`config.mk`:
```
export PLATFORM = asap7
export DESIGN_NAME = alu_arbiter_flat
export DESIGN_NICKNAME = d
export VERILOG_FILES = /design/src/rtl/alu_pkg.sv /design/src/rtl/alu_arbiter_if.sv /design/src/rtl/rr_arb2.sv /design/src/rtl/alu_arbiter.sv /design/src/flat_wrapper.sv
export SDC_FILE = /design/constraint.sdc
export NUM_CORES = 1
export LEC_CHECK = 0
export BUFFER_PORTS_ARGS = -buffer_cell BUFx2_ASAP7_75t_R
export CORE_MARGIN = 1.5
export CORE_UTILIZATION = 47
export CORNER = WC
export DETAILED_ROUTE_END_ITERATION = 8
export PLACE_DENSITY_LB_ADDON = 0.2
export SYNTH_ARGS = -nofsm -noshare
export SYNTH_HDL_FRONTEND = slang
export SYNTH_SLANG_ARGS = --single-unit
```
`constraint.sdc`:
```
# times in ps, capacitances in fF
create_clock -name clk -period 970 [get_ports clk]
set_clock_uncertainty 15 [all_clocks]
set_input_delay 97 -clock clk [delete_from_list [all_inputs] [get_ports clk]]
set_output_delay 97 -clock clk [all_outputs]
set_load 3 [all_outputs]
```
`src/rtl/alu_pkg.sv`:
```
// rtl/alu_pkg.sv - shared ALU control codes, FSM encoding and requester id type
package alu_pkg;

    localparam logic [2:0] ALU_ADD = 3'b000;
    localparam logic [2:0] ALU_SUB = 3'b001;
    localparam logic [2:0] ALU_AND = 3'b010;
    localparam logic [2:0] ALU_OR  = 3'b011;

    localparam int ID_W = 1;
    typedef logic [ID_W-1:0] id_t;

    typedef enum logic [1:0] {
        ST_IDLE = 2'd0,
        ST_EXEC = 2'd1,
        ST_RESP = 2'd2
    } state_t;

    // Only the four basic codes are implemented by the external ALU; 1xx is rejected.
    function automatic logic ctrl_supported(input logic [2:0] ctrl);
        return (ctrl == ALU_ADD) || (ctrl == ALU_SUB) || (ctrl == ALU_AND) || (ctrl == ALU_OR);
    endfunction

endpackage

```
`src/rtl/alu_arbiter_if.sv`:
```
// rtl/alu_arbiter_if.sv - request/response/ALU bundle between requesters and the arbiter
interface alu_arbiter_if #(
    parameter int WIDTH = 32
);
    logic             req0_valid;
    logic             req0_ready;
    logic [WIDTH-1:0] req0_a;
    logic [WIDTH-1:0] req0_b;
    logic [2:0]       req0_ctrl;

    logic             req1_valid;
    logic             req1_ready;
    logic [WIDTH-1:0] req1_a;
    logic [WIDTH-1:0] req1_b;
    logic [2:0]       req1_ctrl;

    logic             rsp0_valid;
    logic             rsp0_ready;
    logic             rsp1_valid;
    logic             rsp1_ready;
    logic [WIDTH-1:0] rsp_result;
    logic             rsp_zero;
    logic             rsp_err;

    logic [WIDTH-1:0] alu_a;
    logic [WIDTH-1:0] alu_b;
    logic [2:0]       alu_ctrl;
    logic [WIDTH-1:0] alu_result;

    logic             busy;

    modport slave (
        input  req0_valid, req0_a, req0_b, req0_ctrl,
        input  req1_valid, req1_a, req1_b, req1_ctrl,
        output req0_ready, req1_ready,
        output rsp0_valid, rsp1_valid, rsp_result, rsp_zero, rsp_err,
        input  rsp0_ready, rsp1_ready,
        output alu_a, alu_b, alu_ctrl,
        input  alu_result,
        output busy
    );

    modport master (
        output req0_valid, req0_a, req0_b, req0_ctrl,
        output req1_valid, req1_a, req1_b, req1_ctrl,
        input  req0_ready, req1_ready,
        input  rsp0_valid, rsp1_valid, rsp_result, rsp_zero, rsp_err,
        output rsp0_ready, rsp1_ready,
        input  alu_a, alu_b, alu_ctrl,
        output alu_result,
        input  busy
    );

endinterface

```
`src/rtl/rr_arb2.sv`:
```
// rtl/rr_arb2.sv - two-way round-robin grant selection
module rr_arb2 (
    input  logic [1:0] valid_i,
    input  logic       ptr_i,
    output logic       gnt_valid_o,
    output logic       gnt_id_o
);

    // A lone requester always wins; on contention the pointer decides.
    always_comb begin
        gnt_valid_o = |valid_i;
        gnt_id_o    = (&valid_i) ? ptr_i : valid_i[1];
    end

endmodule

```
`src/rtl/alu_arbiter.sv`:
```
// rtl/alu_arbiter.sv - shares one external ALU between two requesters
module alu_arbiter
    import alu_pkg::*;
#(
    parameter int WIDTH = 32
) (
    input  logic         clk,
    input  logic         reset,
    alu_arbiter_if.slave bus
);

    state_t           state_q;
    logic [WIDTH-1:0] a_q;
    logic [WIDTH-1:0] b_q;
    logic [2:0]       ctrl_q;
    id_t              id_q;
    logic             rr_ptr_q;
    logic [WIDTH-1:0] result_q;
    logic             zero_q;
    logic             err_q;
    logic             rsp0_valid_q;
    logic             rsp1_valid_q;
    logic             busy_q;

    logic             gnt_valid;
    logic             gnt_id;
    logic             accept;
    logic             rsp_hs;
    logic [WIDTH-1:0] a_d;
    logic [WIDTH-1:0] b_d;
    logic [2:0]       ctrl_d;
    id_t              id_d;
    logic             err_d;
    logic [WIDTH-1:0] result_d;

    rr_arb2 u_rr_arb2 (
        .valid_i     ({bus.req1_valid, bus.req0_valid}),
        .ptr_i       (rr_ptr_q),
        .gnt_valid_o (gnt_valid),
        .gnt_id_o    (gnt_id)
    );

    // Grant, operand select and result qualification; ready is held low while in reset.
    always_comb begin
        accept   = (state_q == ST_IDLE) && !reset && gnt_valid;
        rsp_hs   = (rsp0_valid_q && bus.rsp0_ready) || (rsp1_valid_q && bus.rsp1_ready);
        a_d      = gnt_id ? bus.req1_a : bus.req0_a;
        b_d      = gnt_id ? bus.req1_b : bus.req0_b;
        ctrl_d   = gnt_id ? bus.req1_ctrl : bus.req0_ctrl;
        id_d     = id_t'(gnt_id);
        err_d    = !ctrl_supported(ctrl_q);
        result_d = err_d ? '0 : bus.alu_result;
    end

    assign bus.req0_ready = accept && !gnt_id;
    assign bus.req1_ready = accept && gnt_id;

    // The ALU only sees captured operands during EXEC so it idles at zero otherwise.
    always_comb begin
        bus.alu_a    = '0;
        bus.alu_b    = '0;
        bus.alu_ctrl = '0;
        if (state_q == ST_EXEC) begin
            bus.alu_a    = a_q;
            bus.alu_b    = b_q;
            bus.alu_ctrl = ctrl_q;
        end
    end

    assign bus.rsp0_valid = rsp0_valid_q;
    assign bus.rsp1_valid = rsp1_valid_q;
    assign bus.rsp_result = result_q;
    assign bus.rsp_zero   = zero_q;
    assign bus.rsp_err    = err_q;
    assign bus.busy       = busy_q;

    // Request capture, ALU result register and response hold; reset drops any in-flight op.
    always_ff @(posedge clk) begin
        if (reset) begin
            state_q      <= ST_IDLE;
            a_q          <= '0;
            b_q          <= '0;
            ctrl_q       <= '0;
            id_q         <= '0;
            rr_ptr_q     <= 1'b0;
            result_q     <= '0;
            zero_q       <= 1'b0;
            err_q        <= 1'b0;
            rsp0_valid_q <= 1'b0;
            rsp1_valid_q <= 1'b0;
            busy_q       <= 1'b0;
        end else begin
            case (state_q)
                ST_IDLE: begin
                    if (accept) begin
                        a_q     <= a_d;
                        b_q     <= b_d;
                        ctrl_q  <= ctrl_d;
                        id_q    <= id_d;
                        busy_q  <= 1'b1;
                        state_q <= ST_EXEC;
                    end
                end
                ST_EXEC: begin
                    result_q     <= result_d;
                    zero_q       <= (result_d == '0);
                    err_q        <= err_d;
                    rsp0_valid_q <= (id_q == id_t'(0));
                    rsp1_valid_q <= (id_q == id_t'(1));
                    state_q      <= ST_RESP;
                end
                ST_RESP: begin
                    if (rsp_hs) begin
                        rsp0_valid_q <= 1'b0;
                        rsp1_valid_q <= 1'b0;
                        rr_ptr_q     <= ~id_q;
                        busy_q       <= 1'b0;
                        state_q      <= ST_IDLE;
                    end
                end
                default: begin
                    state_q <= ST_IDLE;
                end
            endcase
        end
    end

endmodule

```
`src/flat_wrapper.sv`:
```
// flat-port wrapper written by rule: the top's interface ports become plain ports
module alu_arbiter_flat import alu_pkg::*;
#(
    parameter int WIDTH = 32
)
  (clk, reset, bus_req0_valid, bus_req0_a, bus_req0_b, bus_req0_ctrl, bus_req1_valid, bus_req1_a, bus_req1_b, bus_req1_ctrl, bus_req0_ready, bus_req1_ready, bus_rsp0_valid, bus_rsp1_valid, bus_rsp_result, bus_rsp_zero, bus_rsp_err, bus_rsp0_ready, bus_rsp1_ready, bus_alu_a, bus_alu_b, bus_alu_ctrl, bus_alu_result, bus_busy);
  alu_arbiter_if #(.WIDTH(WIDTH)) bus_i ();
  input  logic clk;
  input  logic reset;
  input wire logic [$bits(bus_i.req0_valid)-1:0] bus_req0_valid;
  input wire logic [$bits(bus_i.req0_a)-1:0] bus_req0_a;
  input wire logic [$bits(bus_i.req0_b)-1:0] bus_req0_b;
  input wire logic [$bits(bus_i.req0_ctrl)-1:0] bus_req0_ctrl;
  input wire logic [$bits(bus_i.req1_valid)-1:0] bus_req1_valid;
  input wire logic [$bits(bus_i.req1_a)-1:0] bus_req1_a;
  input wire logic [$bits(bus_i.req1_b)-1:0] bus_req1_b;
  input wire logic [$bits(bus_i.req1_ctrl)-1:0] bus_req1_ctrl;
  output wire logic [$bits(bus_i.req0_ready)-1:0] bus_req0_ready;
  output wire logic [$bits(bus_i.req1_ready)-1:0] bus_req1_ready;
  output wire logic [$bits(bus_i.rsp0_valid)-1:0] bus_rsp0_valid;
  output wire logic [$bits(bus_i.rsp1_valid)-1:0] bus_rsp1_valid;
  output wire logic [$bits(bus_i.rsp_result)-1:0] bus_rsp_result;
  output wire logic [$bits(bus_i.rsp_zero)-1:0] bus_rsp_zero;
  output wire logic [$bits(bus_i.rsp_err)-1:0] bus_rsp_err;
  input wire logic [$bits(bus_i.rsp0_ready)-1:0] bus_rsp0_ready;
  input wire logic [$bits(bus_i.rsp1_ready)-1:0] bus_rsp1_ready;
  output wire logic [$bits(bus_i.alu_a)-1:0] bus_alu_a;
  output wire logic [$bits(bus_i.alu_b)-1:0] bus_alu_b;
  output wire logic [$bits(bus_i.alu_ctrl)-1:0] bus_alu_ctrl;
  input wire logic [$bits(bus_i.alu_result)-1:0] bus_alu_result;
  output wire logic [$bits(bus_i.busy)-1:0] bus_busy;
  assign bus_i.req0_valid = bus_req0_valid;
  assign bus_i.req0_a = bus_req0_a;
  assign bus_i.req0_b = bus_req0_b;
  assign bus_i.req0_ctrl = bus_req0_ctrl;
  assign bus_i.req1_valid = bus_req1_valid;
  assign bus_i.req1_a = bus_req1_a;
  assign bus_i.req1_b = bus_req1_b;
  assign bus_i.req1_ctrl = bus_req1_ctrl;
  assign bus_req0_ready = bus_i.req0_ready;
  assign bus_req1_ready = bus_i.req1_ready;
  assign bus_rsp0_valid = bus_i.rsp0_valid;
  assign bus_rsp1_valid = bus_i.rsp1_valid;
  assign bus_rsp_result = bus_i.rsp_result;
  assign bus_rsp_zero = bus_i.rsp_zero;
  assign bus_rsp_err = bus_i.rsp_err;
  assign bus_i.rsp0_ready = bus_rsp0_ready;
  assign bus_i.rsp1_ready = bus_rsp1_ready;
  assign bus_alu_a = bus_i.alu_a;
  assign bus_alu_b = bus_i.alu_b;
  assign bus_alu_ctrl = bus_i.alu_ctrl;
  assign bus_i.alu_result = bus_alu_result;
  assign bus_busy = bus_i.busy;
  alu_arbiter #(.WIDTH(WIDTH)) u_core (.clk(clk), .reset(reset), .bus(bus_i));
endmodule
```
==> metrics.yaml, run 1 <==
synthesis:
  synth_cell_types: 25
  syn_nets: 931
  syn_inst: 759
  syn_area_um2: 92.79
  seq_area_frac_synth: 0.3394
  synth_top_cells_by_area: "DFFHQNx1, AND3x1, OA211x2, BUFx6f, AO21x1"
  synth_top_area_share: 0.3394
  synth_top_area_cell: "DFFHQNx1"
  synth.avg_cell_area_um2: 0.1222
  ys_ff_latch: 108
  yosys_warnings: 1
detailed_routing:
  m2Wirelength_um: 812
  final_antenna_net_count: 0
  vias_per_cell: 6.750
  drc: 0
  drtPass1Iterations: 4
  drt_iter0_markers: 152
  post_drt_wl_per_cell_um: 2.183
  wl_m4_um: 323
  drt_wl_total_um: 2240
  top_layer: "M5"
  wl_m3_um: 933
  via_count: 6926
cells_and_area:
  area.growth.synth_to_final_pct: 12.02
  diodes: 0
  nets: 1091
  fin_cells: 1026
  fillCellCount: 1090
  layout-drive-gt1-share: 0.4838
  seqCellArea_um2: 31.51
  multi_input_area_um2: 44.67
setup_path:
  worstPathMaxFanout: 77
  path_cells: "INVx1 > NAND2x1 > BUFx5 > NOR2x1 > BUFx2"
  r2r_start: "u_core.rr_ptr_q$_SDFFE_PP0P_"
  crit_start: "u_core.state_q[0]$_SDFFE_PP0P_"
  critPathMaxStageDelay_ps: 124
  critPathArrivalTime_ps: 555
  required_ps: 858
  r2r_slack_ps: 408
  slowest_stage: "BUFx5"
  critical_path_class: "reg -> out"
  crit_path_start_kind: "flip-flop"
  r2r_end: "u_core.b_q[12]$_SDFFE_PP0P_"
  ff2ff_path_depth: 5
  cp-end-kind: "output port"
clock_network:
  clk_path_buf_depth: 2
  cts_setup_buffers: 0
  path_clk_slew_ps: 48
  clockRootBuffer: "BUFx4"
  cts_tree: "done"
  htreeDepth: 3
  cts_num_sinks: 108
  hold_buffers: 0
  cts_buffers: 9
  cts_resized: 0
  clock_latency_ps: 97
timing:
  maxSlewViolCount: 0
  tightest_slew_ps: 294.5
  tns_ps: 0
  rsz0062_at_grt: "false"
  max_freq_ghz: 1.498
  finalCritPeriodShare: 0.6880
  relSlewSlack: 0.07960
  finalHoldViolations: 0
  fin_crit_ps: 667.4
  finalSetupViolations: 0
die:
  row_count: 51
  core_area_um2: 192.6
  initial_core_util: 0.4818
  io_pins: 278
  dieArea_um2: 290.7
  die_y_um: 17.05
  fp.dieW_um: 17.05
global_route:
  grt_util_all_layers: 0.09031
  grt_max_degree: 83
  grt_overflow: 0
  grt_pass1_vias: 6482
  grt_pass1_wl_um: 3332
run_status:
  outcome: "finished clean"
min_path:
  hold_start: "reset"
  min_path_cells: 2
  hold_class: "in -> reg"
  holdPathEnd: "u_core.bus.busy$_SDFFE_PP0P_"
placement:
  dpl.hpwl_um: 1628
  dpl.cell_count: 1010
  portBuffers: 277
  place.gp.congestion: 0.5425
job:
  maxCapViolations: 0
pwr:
  p_sw_frac: 0.3030
  p_switching_mw: 0.08299
  ir_worst_vdd_mv: 0.8057
  leakagePower_nw: 1320
  seqPwrFrac: 0.475
  intPower_mw: 0.1896
  power_frac_clock: 0.231
  combPwrFrac: 0.295
  power.density_mw_per_mm2: 2635
==> Yosys cell counts <==
master    number
AO22x1         1
INVx2          1
OA31x2         1
AO21x1        71
OA21x2        35
AND2x4         1
DFFHQNx1     108
BUFx12f        5
AOI211x1       1
BUFx4f         8
AOI21x1        4
OR5x1          2
BUFx2         71
NAND2x2        2
BUFx6f        48
NAND2x1       69
INVx1         41
OR4x1          7
AND2x2        35
AND3x1       101
NOR2x1        67
OAI21x1        2
BUFx3          4
OR3x1          5
OA211x2       69
==> state kept, by name, summed over array words and instances, names as in the netlist <==
signal                 flops
u_core.bus.rsp_err         1
u_core.bus.rsp1_valid      1
u_core.bus.rsp_zero        1
u_core.bus.rsp_result     32
u_core.b_q                32
u_core.rr_ptr_q            1
u_core.a_q                32
u_core.bus.busy            1
u_core.bus.rsp0_valid      1
u_core.ctrl_q              3
u_core.state_q             2
u_core.id_q                1
==> cell families after synthesis <==
logic type,after synthesis,share of synthesized area
compound gates,184,0.2054
buf+inv,178,0.1791
flops,108,0.3394
simple gates,289,0.2761
==> metal layers <==
layer / track usage / vias up
M7: 0 / -
M6: 0 / 0
M5: 0.04156 / 0
M4: 0.05541 / 158
M3: 0.1608 / 469
M2: 0.1892 / 3495
M1: - / 2804
==> area by class of cell <==
| cell class | count | area share |
|---|---|---|
| Sequential cell | 108 | 0.3031 |
| Tap cell | 102 | 0.02862 |
| Multi-Input combinational cell | 473 | 0.4298 |
| Clock inverter | 1 | 0.001122 |
| Inverter | 42 | 0.01810 |
| Clock buffer | 15 | 0.01824 |
| Timing Repair Buffer | 285 | 0.2010 |
==> power groups by stage <==
stage	Combinational, mW	Clock [mW]	Sequential (mW)
5_1_grt	0.0850	0.0675	0.131
6_report	0.0807	0.0632	0.130
3_3_place_gp	0.0808	0	0.134
2_1_floorplan	0.0839	0	0.133
4_1_cts	0.0812	0.0641	0.130
3_5_place_dp	0.0808	0	0.134
==> worst max path at each step <==
stage,end,depth (start not counted)
finish,bus_alu_a[15],5
global route,bus_alu_a[14],5
global placement,u_core.b_q[15]$_SDFFE_PP0P_,6
detailed placement,u_core.b_q[17]$_SDFFE_PP0P_,6
floorplan,bus_req1_ready,7
CTS,bus_alu_ctrl[1],5
==> per-stage QoR <==
stage               setup WS (ps)  instance area (µm²)  hold slack [ps]  total power, mW  utilization
detailed placement          380.4                101.9            79.35           0.2152       0.5293
global placement            383.8                101.9            79.03           0.2151       0.5293
finish                      302.6                103.9            15.16           0.2739       0.5397
global route                274.7                103.9            10.78           0.2833       0.5397
floorplan                   533.1                92.79            75.85           0.2164            -
CTS                         319.7                103.9            13.20           0.2753       0.5397
==> worst max-delay path: cells and delay by family (launching register included) <==
family / cells / cell delay, ps
buffers and inverters: 3 / 218
DFF: 1 / 107
and+or+nand+nor: 2 / 82
==> cells in the final DEF (no fill, tap or decap), drive strengths merged, types with 7 or more instances in the layout <==
cell type and n:
AND2 36, AND3 101, AO21 71, BUF 300
DFFHQN 108, INV 43, NAND2 71, NOR2 67
OA21 35, OA211 69, OR4 7
No activity file was read; power rests on OpenSTA's default activity.
==> run 2: changes to the inputs <==
--- a/config.mk
+++ b/config.mk
@@ -5,6 +5,7 @@
 export SDC_FILE = /design/constraint.sdc
 export NUM_CORES = 1
 export LEC_CHECK = 0
+export ABC_AREA = 1
 export BUFFER_PORTS_ARGS = -buffer_cell BUFx2_ASAP7_75t_R
 export CORE_MARGIN = 1.5
 export CORE_UTILIZATION = 47
==> constraint.sdc (replaced) <==
# times in ps, capacitances in fF
create_clock -name clk -period 641 [get_ports clk]
set_clock_uncertainty 15 [all_clocks]
set_input_delay 64.1 -clock clk [delete_from_list [all_inputs] [get_ports clk]]
set_output_delay 64.1 -clock clk [all_outputs]
set_load 3 [all_outputs]
==> run 2 against run 1 <==
  * First-iteration DRC count rose by 18%
  * Global-route usage rose by 0.13 points
  * Critical path depth did not move
  * Power rose by 49%
  * Sequential cell count did not move
  * Worst hold slack got worse by 8.8 ps
  * Area after synthesis fell by 1.3%
==> metrics.yaml, run 2 <==
run_status:
  outcome: "finished clean"
global_route:
  grt_pass1_vias: 6785
  grt_pass1_wl_um: 3397
  grt_max_degree: 68
  use_m3: 0.1648
  grt_util_all_layers: 0.09160
  grt.busiest_layer: "M2"
  grt_use_m4: 0.04960
  m2_usage: 0.1960
  grt_overflow: 0
timing:
  maxSlewViolCount: 0
  finalCritPeriodShare: 0.8965
  finalHoldViolations: 0
  tightest_slew_ps: 302.1
  max_freq_ghz: 1.740
  rsz0062_at_grt: "false"
  fin_ws_ps: 66.34
  tns_ps: 0
  fin_hold_ws_ps: 6.356
  fin_crit_ps: 574.7
  finalSetupViolations: 0
  relSlewSlack: 0.05578
setup_path:
  r2r_start: "u_core.rr_ptr_q$_SDFFE_PP0P_"
  crit_path_start_kind: "flip-flop"
  r2r_end: "u_core.b_q[13]$_SDFFE_PP0P_"
  ff2ff_path_depth: 6
  critPathArrivalTime_ps: 496
  cp-end-kind: "output port"
  required_ps: 562
  critPathMaxStageDelay_ps: 118
  critical_path_class: "reg -> out"
  path_cells: "NOR2x2 > INVx5 > BUFx6f > NOR2x1 > BUFx2"
  worstPathMaxFanout: 44
  r2r_slack_ps: 153
  slowest_stage: "DFFHQNx1"
synthesis:
  synth_top_area_cell: "DFFHQNx1"
  synth_cell_types: 25
  synth_ff_type: "DFFHQNx1"
  synthMostInstantiatedCell: "DFFHQNx1"
  ys_ff_latch: 108
  syn_inst: 774
  synth_top_area_share: 0.3440
  synthArstFlopShare: 0
  yosys_warnings: 1
  synth.avg_cell_area_um2: 0.1183
  syn_area_um2: 91.55
  syn_nets: 946
  seq_area_frac_synth: 0.3440
  ys_top_cells_by_count: "DFFHQNx1, AO21x1, NAND2x1, NOR2x1, AOI21x1"
  synth_top_cells_by_area: "DFFHQNx1, AO21x1, AOI21x1, NAND2x1, NOR2x1"
clock_network:
  path_clk_slew_ps: 49
  cts_tree: "done"
  clock_latency_ps: 98
  hold_buffers: 0
  htreeDepth: 3
  cts_num_sinks: 108
  clockRootBuffer: "BUFx4"
  cts_setup_buffers: 0
  cts_resized: 0
  clk_path_buf_depth: 2
  cts_buffers: 9
die:
  fp.dieW_um: 16.96
  initial_core_util: 0.4772
  core_area_um2: 191.8
  io_pins: 278
  die_y_um: 16.96
  row_count: 51
  dieArea_um2: 287.5
cells_and_area:
  fillCellCount: 1101
  diodes: 0
  final_cell_mix: "BUFx2, DFFHQNx1, AO21x1"
  fin_util: 0.5812
  stdcell_area_um2: 111.5
  nets: 1168
  layout-drive-gt1-share: 0.4446
  fin_cells: 1103
  final_common_cell: "BUFx2"
  area.growth.synth_to_final_pct: 21.79
pwr:
  p_sw_frac: 0.3005
  power.density_mw_per_mm2: 3657
  ir_worst_vdd_mv: 1.428
  power_frac_clock: 0.265
  leakagePower_nw: 1415
  seqPwrFrac: 0.452
  p_switching_mw: 0.1225
  combPwrFrac: 0.283
  power_mw: 0.4078
  intPower_mw: 0.2838
detailed_routing:
  drtPass1Iterations: 4
  vias_per_cell: 6.595
  final_antenna_net_count: 0
  via_count: 7274
  drc: 0
  post_drt_wl_per_cell_um: 2.053
  drt_iter0_markers: 180
  drt_wl_total_um: 2265
placement:
  place.gp.congestion: 0.5528
  dpl.hpwl_um: 1722
  portBuffers: 277
  dp_slack_ps: 181.2
  post_dp_cell_area_um2: 108.1
  dpl.cell_count: 1073
min_path:
  holdPathEnd: "u_core.a_q[0]$_SDFFE_PP0P_"
  hold_start: "bus_req0_a[0]"
  hold_class: "in -> reg"
  min_path_cells: 4
job:
  maxCapViolations: 0
[run 2: cell count changes after synthesis, sizes merged, moves of 21 or more]
cell | before | now
OA211 | 69 | 29
OA21 | 35 | 14
OR2 | 0 | 67
AOI21 | 4 | 74
AND3 | 101 | 68
AND2 | 36 | 5
AO21 | 71 | 100
BUF | 136 | 95
[run 2: layer usage]
| layer | wire length, µm | share of wire |
|---|---|---|
| M2 | 859 | 0.38 |
| M3 | 974 | 0.43 |
| M4 | 265 | 0.12 |
| M5 | 166 | 0.073 |
| M6 | 0 | 0 |
| M7 | 0 | 0 |
[run 2: cells by family after synthesis]
logic type,Yosys count,synth area share
compound gates,224,0.2523
buf+inv,138,0.1100
flops,108,0.3440
simple gates,304,0.2937
[run 2: area by class of cell]
class / count / area, µm² / share of cell area
multi-input combinational: 528 / 49.98 / 0.4483
tap: 102 / 2.974 / 0.02668
clock inverter: 2 / 0.2041 / 0.001831
clock buffer: 14 / 2.187 / 0.01962
inverter: 43 / 1.968 / 0.01765
sequential: 108 / 31.51 / 0.2826
timing repair buffer: 306 / 22.67 / 0.2033
[run 2: critical path, delay by kind of cell, from the launching register on]
kind / cells / cell delay (ps)
and+or+nand+nor: 2 / 66
buffers and inverters: 3 / 190
DFF: 1 / 118
[run 2: worst max path at each step]
stage | from | to | slack, ps | cells after the start
after floorplan | u_core.state_q[0]$_SDFFE_PP0P_ | bus_alu_a[10] | 232 | 6
after global placement | bus_req1_valid | u_core.a_q[8]$_SDFFE_PP0P_ | 182 | 7
after detailed placement | reset | u_core.a_q[16]$_SDFFE_PP0P_ | 181 | 5
after CTS | u_core.state_q[0]$_SDFFE_PP0P_ | bus_alu_b[11] | 68 | 5
after global routing | u_core.state_q[0]$_SDFFE_PP0P_ | bus_alu_b[25] | 43 | 5
final | u_core.state_q[0]$_SDFFE_PP0P_ | bus_alu_a[9] | 66 | 5
[run 2: power by group through the flow]
stage | clock network, mW | logic (mW) | registers (mW)
global placement | 0 | 0.114 | 0.191
global route | 0.114 | 0.121 | 0.185
detailed placement | 0 | 0.115 | 0.191
floorplan | 0 | 0.0953 | 0.189
finish | 0.108 | 0.115 | 0.184
CTS | 0.109 | 0.115 | 0.184
==> run 3: changes to the inputs <==
--- a/config.mk
+++ b/config.mk
@@ -5,13 +5,13 @@
 export SDC_FILE = /design/constraint.sdc
 export NUM_CORES = 1
 export LEC_CHECK = 0
-export ABC_AREA = 1
 export BUFFER_PORTS_ARGS = -buffer_cell BUFx2_ASAP7_75t_R
 export CORE_MARGIN = 1.5
 export CORE_UTILIZATION = 47
 export CORNER = WC
 export DETAILED_ROUTE_END_ITERATION = 8
-export PLACE_DENSITY_LB_ADDON = 0.2
+export PLACE_DENSITY = 0.77
+export REMOVE_ABC_BUFFERS = 1
 export SYNTH_ARGS = -nofsm -noshare
 export SYNTH_HDL_FRONTEND = slang
 export SYNTH_SLANG_ARGS = --single-unit
==> run 3 against run 2 <==
  * Routed wire length is 1.7% higher
  * Clock power is 12% lower
  * Non-clock buffer count is 1 lower
  * Core utilization is 3.3 points lower
  * Sequential power is 7% higher
  * Worst hold slack better by 1.1 ps
  * Critical path depth stayed put
  * Power is 1.6% higher
  * Register-to-register slack better by 49 ps
  * Worst setup slack better by 0.38 ps
  * Sequential cell count stayed put
  * Largest cell class unchanged
==> metrics.yaml, run 3 (synthesis gave the netlist of run 1 again) <==
setup_path:
  r2r_end: "u_core.b_q[15]$_SDFFE_PP0P_"
  critPathMaxStageDelay_ps: 108
  worstPathMaxFanout: 42
  r2r_slack_ps: 203
  slowest_stage: "DFFHQNx1"
  critPathArrivalTime_ps: 495
  ff2ff_path_depth: 4
  required_ps: 562
  r2r_start: "u_core.state_q[1]$_SDFFE_PP0P_"
  cp-end-kind: "output port"
  crit_path_start_kind: "flip-flop"
  path_cells: "INVx1 > NAND2x1 > BUFx5 > NOR2x1 > BUFx2"
  critical_path_class: "reg -> out"
die:
  initial_core_util: 0.4818
  io_pins: 278
  die_y_um: 17.05
  dieArea_um2: 290.7
  core_area_um2: 192.6
  row_count: 51
  fp.dieW_um: 17.05
detailed_routing:
  drc: 0
  vias_per_cell: 6.798
  post_drt_wl_per_cell_um: 2.204
  final_antenna_net_count: 0
  drtPass1Iterations: 4
  via_count: 7104
  drt_iter0_markers: 185
  drt_wl_total_um: 2303
global_route:
  grt_util_all_layers: 0.09102
  grt_pass1_wl_um: 3360
  grt_max_degree: 71
  grt_overflow: 0
  grt_pass1_vias: 6499
timing:
  fin_crit_ps: 574.3
  maxSlewViolCount: 0
  rsz0062_at_grt: "false"
  finalSetupViolations: 0
  max_freq_ghz: 1.741
  tightest_slew_ps: 206.2
  fin_hold_ws_ps: 7.451
  finalHoldViolations: 0
  relSlewSlack: 0.3556
  finalCritPeriodShare: 0.8959
cells_and_area:
  diodes: 0
  final_cell_mix: "BUFx2, DFFHQNx1, AND3x1"
  nets: 1111
  stdcell_area_um2: 105.6
  final_common_cell: "BUFx2"
  area.growth.synth_to_final_pct: 13.86
  layout-drive-gt1-share: 0.4931
placement:
  place.gp.congestion: 0.5793
  dpl.hpwl_um: 1692
  portBuffers: 277
  post_dp_cell_area_um2: 102.4
pwr:
  intPower_mw: 0.2855
  power_frac_clock: 0.228
  leakagePower_nw: 1346
  ir_worst_vdd_mv: 1.312
  power.density_mw_per_mm2: 3923
  p_sw_frac: 0.3079
  seqPwrFrac: 0.473
  combPwrFrac: 0.299
  p_switching_mw: 0.1276
clock_network:
  cts_tree: "done"
  clockRootBuffer: "BUFx4"
  path_clk_slew_ps: 50
  clk_path_buf_depth: 2
  cts_setup_buffers: 0
  cts_resized: 0
  htreeDepth: 3
  cts_buffers: 9
  clock_latency_ps: 98
  cts_num_sinks: 108
job:
  maxCapViolations: 0
min_path:
  min_path_cells: 3
  hold_class: "in -> reg"
  holdPathEnd: "u_core.bus.rsp_result[14]$_SDFFE_PP0P_"
  hold_start: "bus_alu_result[14]"
run_status:
  outcome: "finished clean"
run 3: layout make-up:
cell class / instances / area (µm²)
Tap cell: 102 / 2.974
Timing Repair Buffer: 305 / 22.64
Clock buffer: 12 / 1.677
Fill cell: 1020 / 86.94
Inverter: 42 / 1.881
Multi-Input combinational cell: 473 / 44.67
Clock inverter: 3 / 0.3062
Sequential cell: 108 / 31.49
run 3: power groups by stage:
stage / clock network [mW] / registers, mW / logic [mW]
global placement: 0 / 0.203 / 0.122
CTS: 0.0959 / 0.196 / 0.123
finish: 0.0946 / 0.196 / 0.124
floorplan: 0 / 0.202 / 0.102
detailed placement: 0 / 0.203 / 0.122
global route: 0.0999 / 0.197 / 0.130
run 3: per-layer routing:
| layer | vias up | track usage | wire length (µm) |
|---|---|---|---|
| M7 | - | 0 | 0 |
| M6 | 0 | 0 | 0 |
| M5 | 0 | 0.03550 | 140 |
| M4 | 120 | 0.08435 | 467 |
| M3 | 554 | 0.1441 | 866 |
| M2 | 3587 | 0.1917 | 829 |
| M1 | 2843 | - | - |
run 3: timing repair:
item | 4_1_cts | 5_1_grt
hold endpoints to repair | 5 | 14
setup endpoints to repair | 0 | 0
hold buffers | 3 | 14
run 3: worst max path at each step:
stage | start | endpoint | depth (start not counted)
3_3_place_gp | bus_req1_valid | u_core.b_q[25]$_SDFFE_PP0P_ | 5
6_report | u_core.state_q[0]$_SDFFE_PP0P_ | bus_alu_b[1] | 5
3_5_place_dp | bus_req1_valid | u_core.ctrl_q[1]$_SDFFE_PP0P_ | 5
4_1_cts | u_core.state_q[0]$_SDFFE_PP0P_ | bus_alu_b[1] | 5
2_1_floorplan | u_core.state_q[0]$_SDFFE_PP0P_ | u_core.bus.rsp_err$_SDFFE_PP0P_ | 4
5_1_grt | u_core.state_q[0]$_SDFFE_PP0P_ | bus_alu_b[1] | 5
run 3: through the flow:
step,TNS [ps],setup slack [ps],instances,power [mW],utilization
after global placement,0,185.7,1013,0.3247,0.5318
after global routing,0,44.73,1045,0.4268,0.5486
final,0,66.72,1045,0.4145,0.5486
after detailed placement,0,183.7,1013,0.3249,0.5318
after CTS,0,74.29,1031,0.4149,0.5433
after floorplan,-50522,-358.6,623,0.3035,-
run 3: worst max-delay path: cells and delay by family, from the launching register on:
kind | cells | cell delay (ps)
buf+inv | 3 | 180
flops | 1 | 108
simple gates | 2 | 77
